<file path="src/rtl/lz77_win_match.sv">
// LZ77 token engine: history window with parallel compare, emits literal/match tokens for a
// scanline read from the filter FIFO, with output backpressure.
module lz77_win_match #(
    parameter int DATA_WD   = 8,
    parameter int WIN_DEPTH = 32,
    parameter int DST_WD    = 6,
    parameter int LEN_MIN   = 3,
    parameter int LEN_MAX   = 258,
    parameter int LEN_WD    = 9,
    parameter int SIZE_WD   = 16
) (
    input  logic               clk,
    input  logic               rst,
    input  logic               start_i,
    input  logic [SIZE_WD-1:0] cfg_len_i,
    input  logic               cfg_mode_i,
    input  logic               cfg_clr_i,
    output logic               done_o,
    output logic               fifo_rd_val_o,
    input  logic [DATA_WD-1:0] fifo_rd_dat_i,
    output logic               val_o,
    input  logic               rdy_i,
    output logic               flg_lit_o,
    output logic [DATA_WD-1:0] dat_lit_o,
    output logic [LEN_WD-1:0]  dat_len_o,
    output logic [DST_WD-1:0]  dat_dst_o,
    output logic               flg_lst_o
);
    localparam int BUF_N  = LEN_MIN - 1;
    localparam int CNT_WD = $clog2(LEN_MIN + 1);
    localparam int QD     = 2 ** CNT_WD;

    typedef enum logic [2:0] {S_IDLE, S_READ, S_LITQ, S_FLUSH, S_DONE} state_t;

    // Valid/ready: a token transfers on a cycle where val_o & rdy_i; while val_o & ~rdy_i the
    // token fields hold and no FIFO reads are issued.

    state_t                            state_q, state_d;
    logic                              mode_q, mode_d;
    logic [SIZE_WD-1:0]                rd_rem_q, rd_rem_d, pr_rem_q, pr_rem_d;
    logic                              arr_q, arr_d;
    logic                              hold_vld_q, hold_vld_d;
    logic [DATA_WD-1:0]                hold_q, hold_d;
    logic [WIN_DEPTH-1:0][DATA_WD-1:0] win_q, win_d;
    logic [WIN_DEPTH-1:0]              wv_q, wv_d, cm_q, cm_d, cm_n, eq, nm;
    logic [LEN_WD-1:0]                 len_q, len_d, len_n, t_len;
    logic [DATA_WD-1:0]                buf_q [BUF_N];
    logic [DATA_WD-1:0]                buf_d [BUF_N];
    logic [DATA_WD-1:0]                buf_n [BUF_N];
    logic [DATA_WD-1:0]                lq_q [QD];
    logic [DATA_WD-1:0]                lq_d [QD];
    logic [DATA_WD-1:0]                lits [QD];
    logic [CNT_WD-1:0]                 lq_cnt_q, lq_cnt_d, n_lit, q_n;
    logic                              lq_lst_q, lq_lst_d;
    logic                              val_q, val_d, lit_q, lit_d, lst_q, lst_d, done_q, done_d;
    logic [DATA_WD-1:0]                dlit_q, dlit_d;
    logic [LEN_WD-1:0]                 dlen_q, dlen_d;
    logic [DST_WD-1:0]                 ddst_q, ddst_d, t_dst;
    logic                              t_match, out_free, rd_en, cur_vld, proc, last;
    logic [DATA_WD-1:0]                cur_byte;

    function automatic logic [DST_WD-1:0] near_dst(input logic [WIN_DEPTH-1:0] m);
        near_dst = '0;
        for (int k = WIN_DEPTH - 1; k >= 0; k--) begin
            if (m[k]) near_dst = DST_WD'(k + 1);
        end
    endfunction

    assign out_free      = !val_q || rdy_i;
    assign rd_en         = (state_q == S_READ) && (rd_rem_q != '0) && !hold_vld_q && out_free;
    assign cur_vld       = hold_vld_q || arr_q;
    assign cur_byte      = hold_vld_q ? hold_q : fifo_rd_dat_i;
    assign proc          = cur_vld && out_free && (state_q == S_READ);
    assign last          = (pr_rem_q == SIZE_WD'(1));
    assign fifo_rd_val_o = rd_en;

    always_comb begin
        state_d    = state_q;
        mode_d     = mode_q;
        rd_rem_d   = rd_rem_q;
        pr_rem_d   = pr_rem_q;
        arr_d      = rd_en;
        hold_vld_d = cur_vld && !proc;
        hold_d     = hold_q;
        win_d      = win_q;
        wv_d       = wv_q;
        cm_d       = cm_q;
        len_d      = len_q;
        buf_d      = buf_q;
        lq_d       = lq_q;
        lq_cnt_d   = lq_cnt_q;
        lq_lst_d   = lq_lst_q;
        val_d      = val_q && !rdy_i;
        lit_d      = lit_q;
        dlit_d     = dlit_q;
        dlen_d     = dlen_q;
        ddst_d     = ddst_q;
        lst_d      = lst_q;
        done_d     = 1'b0;
        cm_n       = cm_q;
        len_n      = len_q;
        buf_n      = buf_q;
        lits       = '{default: '0};
        n_lit      = '0;
        q_n        = '0;
        t_match    = 1'b0;
        t_len      = '0;
        t_dst      = '0;
        for (int k = 0; k < WIN_DEPTH; k++) eq[k] = wv_q[k] && (win_q[k] == cur_byte);
        nm = cm_q & eq;

        if (arr_q && !hold_vld_q) hold_d = fifo_rd_dat_i;
        if (rd_en) rd_rem_d = rd_rem_q - SIZE_WD'(1);

        if (proc) begin
            win_d    = {win_q[WIN_DEPTH-2:0], cur_byte};
            wv_d     = {wv_q[WIN_DEPTH-2:0], 1'b1};
            pr_rem_d = pr_rem_q - SIZE_WD'(1);
            if (!mode_q) begin
                lits[0] = cur_byte;
                n_lit   = CNT_WD'(1);
            end else begin
                if (len_q != '0 && nm != '0) begin
                    len_n = len_q + LEN_WD'(1);
                    cm_n  = nm;
                    for (int i = 0; i < BUF_N; i++) if (i == int'(len_q)) buf_n[i] = cur_byte;
                    if (len_n == LEN_WD'(LEN_MAX)) begin
                        t_match = 1'b1;
                        t_len   = len_n;
                        t_dst   = near_dst(nm);
                        len_n   = '0;
                        cm_n    = '0;
                    end
                end else begin
                    if (len_q != '0) begin
                        if (int'(len_q) >= LEN_MIN) begin
                            t_match = 1'b1;
                            t_len   = len_q;
                            t_dst   = near_dst(cm_q);
                        end else begin
                            for (int i = 0; i < BUF_N; i++) begin
                                if (i < int'(len_q)) begin
                                    lits[n_lit] = buf_q[i];
                                    n_lit       = n_lit + CNT_WD'(1);
                                end
                            end
                        end
                    end
                    // The breaking byte starts over against the same pre-shift window.
                    if (eq != '0) begin
                        len_n    = LEN_WD'(1);
                        cm_n     = eq;
                        buf_n[0] = cur_byte;
                    end else begin
                        len_n       = '0;
                        cm_n        = '0;
                        lits[n_lit] = cur_byte;
                        n_lit       = n_lit + CNT_WD'(1);
                    end
                end
                if (last && len_n != '0) begin
                    if (int'(len_n) >= LEN_MIN) begin
                        t_match = 1'b1;
                        t_len   = len_n;
                        t_dst   = near_dst(cm_n);
                    end else begin
                        for (int i = 0; i < BUF_N; i++) begin
                            if (i < int'(len_n)) begin
                                lits[n_lit] = buf_n[i];
                                n_lit       = n_lit + CNT_WD'(1);
                            end
                        end
                    end
                    len_n = '0;
                    cm_n  = '0;
                end
            end
            len_d = len_n;
            cm_d  = cm_n;
            buf_d = buf_n;
            if (t_match || n_lit != '0) begin
                val_d = 1'b1;
                if (t_match) begin
                    lit_d  = 1'b0;
                    dlit_d = '0;
                    dlen_d = t_len;
                    ddst_d = t_dst;
                    q_n    = n_lit;
                    lq_d   = lits;
                end else begin
                    lit_d  = 1'b1;
                    dlit_d = lits[0];
                    dlen_d = '0;
                    ddst_d = '0;
                    q_n    = n_lit - CNT_WD'(1);
                    for (int j = 0; j < QD - 1; j++) lq_d[j] = lits[j+1];
                    lq_d[QD-1] = '0;
                end
                lq_cnt_d = q_n;
                lq_lst_d = last;
                lst_d    = last && (q_n == '0);
            end
            if (q_n != '0)  state_d = S_LITQ;
            else if (last)  state_d = S_FLUSH;
        end

        case (state_q)
            S_IDLE: begin
                if (start_i) begin
                    state_d  = S_READ;
                    rd_rem_d = cfg_len_i;
                    pr_rem_d = cfg_len_i;
                    mode_d   = cfg_mode_i;
                    len_d    = '0;
                    cm_d     = '0;
                    if (cfg_clr_i) wv_d = '0;
                end
            end
            S_LITQ: begin
                if (out_free) begin
                    val_d  = 1'b1;
                    lit_d  = 1'b1;
                    dlit_d = lq_q[0];
                    dlen_d = '0;
                    ddst_d = '0;
                    for (int j = 0; j < QD - 1; j++) lq_d[j] = lq_q[j+1];
                    lq_d[QD-1] = '0;
                    lq_cnt_d   = lq_cnt_q - CNT_WD'(1);
                    lst_d      = (lq_cnt_q == CNT_WD'(1)) && lq_lst_q;
                    if (lq_cnt_q == CNT_WD'(1)) state_d = (pr_rem_q == '0) ? S_FLUSH : S_READ;
                end
            end
            S_FLUSH: begin
                if (out_free) begin
                    state_d = S_DONE;
                    done_d  = 1'b1;
                end
            end
            S_DONE:  state_d = S_IDLE;
            default: ;
        endcase
    end

    always_ff @(posedge clk or posedge rst) begin
        if (rst) begin
            state_q    <= S_IDLE;
            mode_q     <= 1'b0;
            rd_rem_q   <= '0;
            pr_rem_q   <= '0;
            arr_q      <= 1'b0;
            hold_vld_q <= 1'b0;
            hold_q     <= '0;
            win_q      <= '0;
            wv_q       <= '0;
            cm_q       <= '0;
            len_q      <= '0;
            buf_q      <= '{default: '0};
            lq_q       <= '{default: '0};
            lq_cnt_q   <= '0;
            lq_lst_q   <= 1'b0;
            val_q      <= 1'b0;
            lit_q      <= 1'b0;
            dlit_q     <= '0;
            dlen_q     <= '0;
            ddst_q     <= '0;
            lst_q      <= 1'b0;
            done_q     <= 1'b0;
        end else begin
            state_q    <= state_d;
            mode_q     <= mode_d;
            rd_rem_q   <= rd_rem_d;
            pr_rem_q   <= pr_rem_d;
            arr_q      <= arr_d;
            hold_vld_q <= hold_vld_d;
            hold_q     <= hold_d;
            win_q      <= win_d;
            wv_q       <= wv_d;
            cm_q       <= cm_d;
            len_q      <= len_d;
            buf_q      <= buf_d;
            lq_q       <= lq_d;
            lq_cnt_q   <= lq_cnt_d;
            lq_lst_q   <= lq_lst_d;
            val_q      <= val_d;
            lit_q      <= lit_d;
            dlit_q     <= dlit_d;
            dlen_q     <= dlen_d;
            ddst_q     <= ddst_d;
            lst_q      <= lst_d;
            done_q     <= done_d;
        end
    end

    assign val_o     = val_q;
    assign flg_lit_o = lit_q;
    assign dat_lit_o = dlit_q;
    assign dat_len_o = dlen_q;
    assign dat_dst_o = ddst_q;
    assign flg_lst_o = lst_q;
    assign done_o    = done_q;

endmodule
</file>
<file path="config.mk">
export PLATFORM = asap7
export DESIGN_NAME = lz77_win_match
export DESIGN_NICKNAME = d
export VERILOG_FILES = /design/src/rtl/lz77_win_match.sv
export SDC_FILE = /design/constraint.sdc
export NUM_CORES = 2
export LEC_CHECK = 0
export BUFFER_PORTS_ARGS = -buffer_cell BUFx2_ASAP7_75t_R
export CAP_MARGIN = 10
export CORE_ASPECT_RATIO = 0.9
export CORE_UTILIZATION = 65
export CORNER = BC
export CTS_BUF_LIST = BUFx2_ASAP7_75t_R BUFx4_ASAP7_75t_R BUFx8_ASAP7_75t_R
export CTS_CLUSTER_DIAMETER = 20
export DETAILED_ROUTE_END_ITERATION = 6
export GPL_ROUTABILITY_DRIVEN = 0
export MAX_ROUTING_LAYER = M5
export PLACE_DENSITY_LB_ADDON = 0.15
export SETUP_SLACK_MARGIN = 20.0
export SYNTH_ARGS = -nofsm -noshare
export SYNTH_HDL_FRONTEND = slang
export SYNTH_SLANG_ARGS = --single-unit
export TNS_END_PERCENT = 20
</file>
<file path="constraint.sdc">
# times in ps, capacitances in fF
create_clock -name clk -period 1050 [get_ports clk]
set_clock_uncertainty 10 [all_clocks]
set_input_delay 0 -clock clk [delete_from_list [all_inputs] [get_ports clk]]
set_output_delay 0 -clock clk [all_outputs]
set_load 0.5 [all_outputs]
</file>
* Word level (Yosys, flattened, before mapping)
Cells that the tools add are included.
Word-level totals: word-level logic and storage cells 469, output and inout bits 28, bits in registers 453, input port bits 30
Operators by class: add/subtract/negate cells 9, eq/ne operators 40, bitwise logic cells 5, multiplexer cells 275, magnitude comparators 14, reduce and logical (&&, ||, !) cells 69
Operators by type and width (number):
- $mux 32 | 37
- $mux 6 | 108
- $eq 8x8->1 | 32
- $mux 8 | 26
- $mux 9 | 21
- $bwmux 32 | 4
- $mux 16 | 6
- $mux 2 | 35
- $demux 8 s2 | 4
- $reduce_bool 32->1 | 2
- $logic_and 1x1->1 | 48
- $lt 1x9->1 const A | 4
- $and 32x32->32 | 1
- $sub 16x1->16 const B | 2
- $mux 1 | 25
- $mux 24 | 1
- $mux 3 | 7
- $ge 9x2->1 const B | 2
- $reduce_bool 9->1 | 2
- $eq 16x1->1 const B | 1
- $logic_not 16->1 | 1
- $reduce_bool 16->1 | 1
- $ge 3x3->1 const B | 4
- $lt 3x1->1 const B | 4
- other kinds (18) | 34

* Logic depth before layout (Yosys ltp)
depth in word-level cells 49, depth in mapped cells 23, depth with buffers taken out 18

* Worst setup path before layout
No wires, ideal clock.
path type reg2reg, from register hold_vld_q, to register lq_q[22] in the netlist's numbering, arrival time 479.9 ps, stages on the path, launching flop included 22, path buffers 4, period minus slack after synthesis 505.1 ps, required time 1024.7 ps, library setup time 15.3 ps, path slack 544.9 ps, cell sequence DFFASRHQNx1 BUFx12f INVx11 NAND2x1 BUFx6f NAND2x2 BUFx3 XNOR2x2 AND5x1 NAND3x1 AND4x1 AND4x1 AO31x2 OA21x2 AND3x1 XOR2x2 OR3x1 AO21x2 AND2x4 BUFx3 OA33x2 OAI21x1
On the way: longest elaborated chain between the ends 30, elaborated cells between the ends (all ways) 146, those cells by class add/sub: 2; order compare: 7; eq/ne: 32; mux: 58; bitwise: 3; reduce/logical: 44
Ends and longest elaborated chain:
- from (decl) | RTL line 42 | logic hold_vld_q, hold_vld_d;
- from (signal assigned) | RTL line 274 | hold_vld_q <= hold_vld_d;
- $mux 8 | RTL line 72 | assign cur_byte = hold_vld_q ? hold_q : fifo_rd_dat_i;
- $eq 8x8->1 | RTL line 109 | for (int k = 0; k < WIN_DEPTH; k++) eq[k] = wv_q[k] && (win_q[k] == cur_byte);
- $logic_and 1x1->1 | RTL line 109
- $and 32x32->32 | RTL line 110 | nm = cm_q & eq;
- $reduce_bool 32->1 | RTL line 123 | if (len_q != '0 && nm != '0) begin
- $logic_and 1x1->1 | RTL line 123
- $mux 9 / $mux 2 (equally long branches) | RTL line 123
- $mux 9 / $mux 2 (equally long branches) | RTL line 119 | if (!mode_q) begin
- [14 not listed]
- $mux 32 | RTL line 162 | if (int'(len_n) >= LEN_MIN) begin
- $mux 32 | RTL line 161 | if (last && len_n != '0) begin
- $mux 24 | RTL line 119
- $mux 32 | RTL line 183 | if (t_match) begin
- $mux 32 | RTL line 181 | if (t_match || n_lit != '0) begin
- $mux 32 (*) | RTL line 115 | if (proc) begin
- $mux 32 | RTL line 220 | if (out_free) begin
- $mux 32 (*) | RTL line 207 | case (state_q)
- to (signal assigned) | RTL line 281 | lq_q <= lq_d;
- to (decl) | RTL line 50 | logic [DATA_WD-1:0] lq_q [QD];
Every way passes the cells marked *; elsewhere a longest branch is shown, timed or not. The select of a mux whose other input is x is not followed. A chain may end at the register's enable or synchronous reset.

* Final worst setup path
from register hold_vld_q, to register lq_q[31] in the netlist's numbering
On the way: longest elaborated chain between the ends 30, elaborated cells between the ends (all ways) 147, those cells by class add/sub: 2; order compare: 7; eq/ne: 32; mux: 59; bitwise: 3; reduce/logical: 44
Ends and longest elaborated chain (RTL line):
- $mux 8 | 72
- $eq 8x8->1 | 109
- $logic_and 1x1->1 | 109
- $and 32x32->32 | 110
- $reduce_bool 32->1 | 123
- $logic_and 1x1->1 | 123
- $mux 9 / $mux 2 (equally long branches) | 123
- $mux 9 / $mux 2 (equally long branches) | 119
- [14 not listed]
- $mux 32 | 162
- $mux 32 | 161
- $mux 24 / $mux 8 (equally long branches) | 119
- $mux 32 | 183
- $mux 32 | 181
- $mux 32 (*) | 115
- $mux 32 | 220
- $mux 32 (*) | 207
Marked as above.

==> qor.yml <==
status: "finished, violations left"
violations: "max-slew violations"
synth_seq_area_share_pct: 41.6
startpoint_type: "register"
min_from: "start_i"
avgSynthCellArea_sq_um: 0.143
crit_path_frequent_cell: "NAND2x1"
regToRegEndpoint: "lq_q[31]$_DFF_PP0_"
power.switching_mw: 1.77
worst_slew_pin_slew_ps: 392
fin_cells: 3705
p_clk_share_pct: 13.4
cts_tree: "built"
dieArea_sq_um: 740
rsz0062_at_grt: "no"
wl_per_cell_um: 2.94
ant_nets: 0
rows: 88
synth_warnings: 1
async_flop_share_pct: 100
p_seq_share_pct: 29.9
maxSlewViolCount: 50
cpMaxStageDelayCell: "DFFASRHQNx1"
timing.rr.start: "hold_vld_q$_DFF_PP0_"
dp.cells: 3447
critical_path_class: "reg -> reg"
grt_max_degree: 106
endpoint_kind: "register"
min_path_cells: 4
cts_root_buffer: "BUFx8"
overflow: 0
drt-initial-drc-count: 1170
cts_max_level: 2
detail_route.first_pass.iterations: 6
viasPerCell: 8.61
relSlewSlack_pct: -22.6
synthCells: 2887
clk_latency_ps: 71
synth_area_sq_um: 413
synth_cell_types: 49
reg2reg_setup_slack_ps: 232
combPwrFrac_pct: 56.7
arrival_ps: 861
drt_wl_total_um: 10900
tns_ps: 0
core_sq_um: 630
period_minus_slack_ps: 818
cts_inserted_buffers: 52
initial_core_util_pct: 65.5
p_total_mw: 4.08
ys_seq_elements: 453
path_max_fanout: 51
first_global_vias: 27300
finalSetupViolCount: 0
cts_buffer_depth: 3
n_fill_cell: 3133
grt.total_usage_pct: 22.5
cp.required_ps: 1093
hold_viol_final: 0
post-route-util_pct: 72.4
die_y_um: 25.9
swShare_pct: 43.3
dieWidth_um: 28.6
cp_slowest_stage_delay_ps: 113
clkTransAtPathRegs_ps: 13
period_share_pct: 77.9
maxCapViolations: 0
cp_cell_sequence: "INVx11, NAND2x1, AND2x2, XNOR2x2, OR4x1, OR4x1, OA211x2, NAND2x1, OA31x2, NAND2x1, AND3x1, XOR2x2, OR3x1, AO21x2, AO21x2, OA222x2, INVx1"
drive_gt1_share_pct: 30.4
cts.sinks: 453
drc: 0
antenna_cells: 0
p_int_mw: 2.32
min_to: "pr_rem_q[1]$_DFF_PP0_"
grt_pass1_wl_um: 16100
holdWs_ps: 6.33
final_cell_mix: "DFFASRHQNx1 (453), TIEHIx1 (453), NAND2x1 (257)"
portBuffers: 57
hpwl_um: 7580
max_freq_ghz: 1.22
synth_flop_cell: "DFFASRHQNx1"
r2r_cells: 17
power.density_cell_area_nw_per_um2: 8940
hp-class: "in -> reg"
leakagePower_nw: 263
fin_nets: 3476
area_growth_pct: 10.5
ir_drop_mv: 4.60
ios: 58
route.vias.total: 31900
logic make-up (layout without fill, tap and decap cells):
| logic type | count (synthesis) | count (layout) | synth area share, % |
|---|---|---|---|
| XOR/XNOR | 196 | 196 | 7.62 |
| buffers and inverters | 409 | 554 | 5.98 |
| AND/OR/NAND/NOR | 1002 | 1002 | 22.7 |
| other | 1 | 453 | 0.0106 |
| AO/OA/AOI/OAI | 826 | 826 | 22.0 |
| flip-flops | 453 | 453 | 41.6 |
power by group through the flow:
stage | Sequential, mW | Clock (mW) | Combinational, mW
after global placement | 1.22 | 0 | 2.18
after global routing | 1.23 | 0.566 | 2.36
final | 1.22 | 0.546 | 2.31
after CTS | 1.21 | 0.544 | 2.26
after detailed placement | 1.22 | 0 | 2.21
after floorplan | 1.19 | 0 | 2.05
worst max-delay path, delay by kind of cell, from the launching register on:
| kind | cells | cell delay (ps) |
|---|---|---|
| AOI/OAI and AO/OA | 5 | 255 |
| and+or+nand+nor | 8 | 291 |
| DFF | 1 | 113 |
| xor gates and xnor gates | 2 | 57 |
| buffers and inverters | 2 | 32 |
cell type report:
cell class | count | area (sq um) | area share (%)
Clock inverter | 16 | 1.30 | 0.284
Tap cell | 221 | 6.44 | 1.41
Tie cell | 453 | 19.8 | 4.34
Timing Repair Buffer | 241 | 18.2 | 4.00
Inverter | 221 | 9.89 | 2.17
Sequential cell | 453 | 172 | 37.6
Clock buffer | 76 | 12.3 | 2.69
Multi-Input combinational cell | 2024 | 217 | 47.5
registers in the layout (all words and copies together) (netlist names):
register,cells
win_q,256
pr_rem_q,16
dat_lit_o,8
flg_lit_o,1
hold_q,8
rd_rem_q,16
buf_q,16
arr_q,1
lq_lst_q,1
mode_q,1
val_o,1
dat_len_o,9
cm_q,32
flg_lst_o,1
wv_q,32
done_o,1
len_q,9
lq_q,32
state_q,3
hold_vld_q,1
lq_cnt_q,2
dat_dst_o,6
metrics by stage:
stage / setup slack (ps) / area (sq um)
6_report: 232 / 456
5_1_grt: 219 / 456
4_1_cts: 258 / 456
3_5_place_dp: 263 / 431
3_3_place_gp: 278 / 431
2_1_floorplan: 169 / 433
Yosys cell counts, types with 8 or more instances:
cell         number  area (sq um)
OAI21x1          32          3.73
OA22x2           24          3.50
NAND3x1          13          2.08
XNOR2x2         193          31.0
NOR2x2            8          1.17
AND3x1          204          17.8
NAND2x2          14          2.04
OR4x1            27          2.76
AND4x1           67          6.84
OA21x2          186          19.0
DFFASRHQNx1     453           172
INVx1           217          9.49
AOI21x1         164          19.1
OR2x2            49          4.29
OR3x1           104          9.10
BUFx3            14          1.22
NOR2x1           58          5.07
NAND2x1         259          22.7
AO21x1          237          20.7
AO32x1           19          2.22
AND2x4           10          1.46
BUFx2           166          12.1
AND5x1           34          3.97
AND2x2          140          12.2
OAI22x1          51          7.44
OA211x2          60          7.00
OA222x2          16          2.80
NOR3x1           11          1.76
AO221x1          14          2.04
repair_timing:
action                                 4_1_cts  5_1_grt
endpoints found under the hold margin      128        0
setup buffers                                0        0
hold buffers                               166        0
resized for setup                            0        0
how the worst max path moves through the flow:
stage	start	to	slack, ps	cells after the start
2_1_floorplan	rst	arr_q$_DFF_PP0_	169	1
3_3_place_gp	hold_vld_q$_DFF_PP0_	lq_q[25]$_DFF_PP0_	278	17
3_5_place_dp	hold_vld_q$_DFF_PP0_	lq_q[31]$_DFF_PP0_	263	17
4_1_cts	hold_vld_q$_DFF_PP0_	lq_q[25]$_DFF_PP0_	258	17
5_1_grt	hold_vld_q$_DFF_PP0_	lq_q[31]$_DFF_PP0_	219	17
6_report	hold_vld_q$_DFF_PP0_	lq_q[31]$_DFF_PP0_	232	17
metal layers:
metal | routed length [um] | track usage (%) | up-vias
M7 | 0 | - | -
M6 | 0 | - | 0
M5 | 236 | 2.59 | 0
M4 | 1890 | 5.83 | 264
M3 | 5260 | 34.0 | 3265
M2 | 3510 | 42.5 | 17700
M1 | - | - | 10700
No activity file was read; power rests on OpenSTA's default activity.
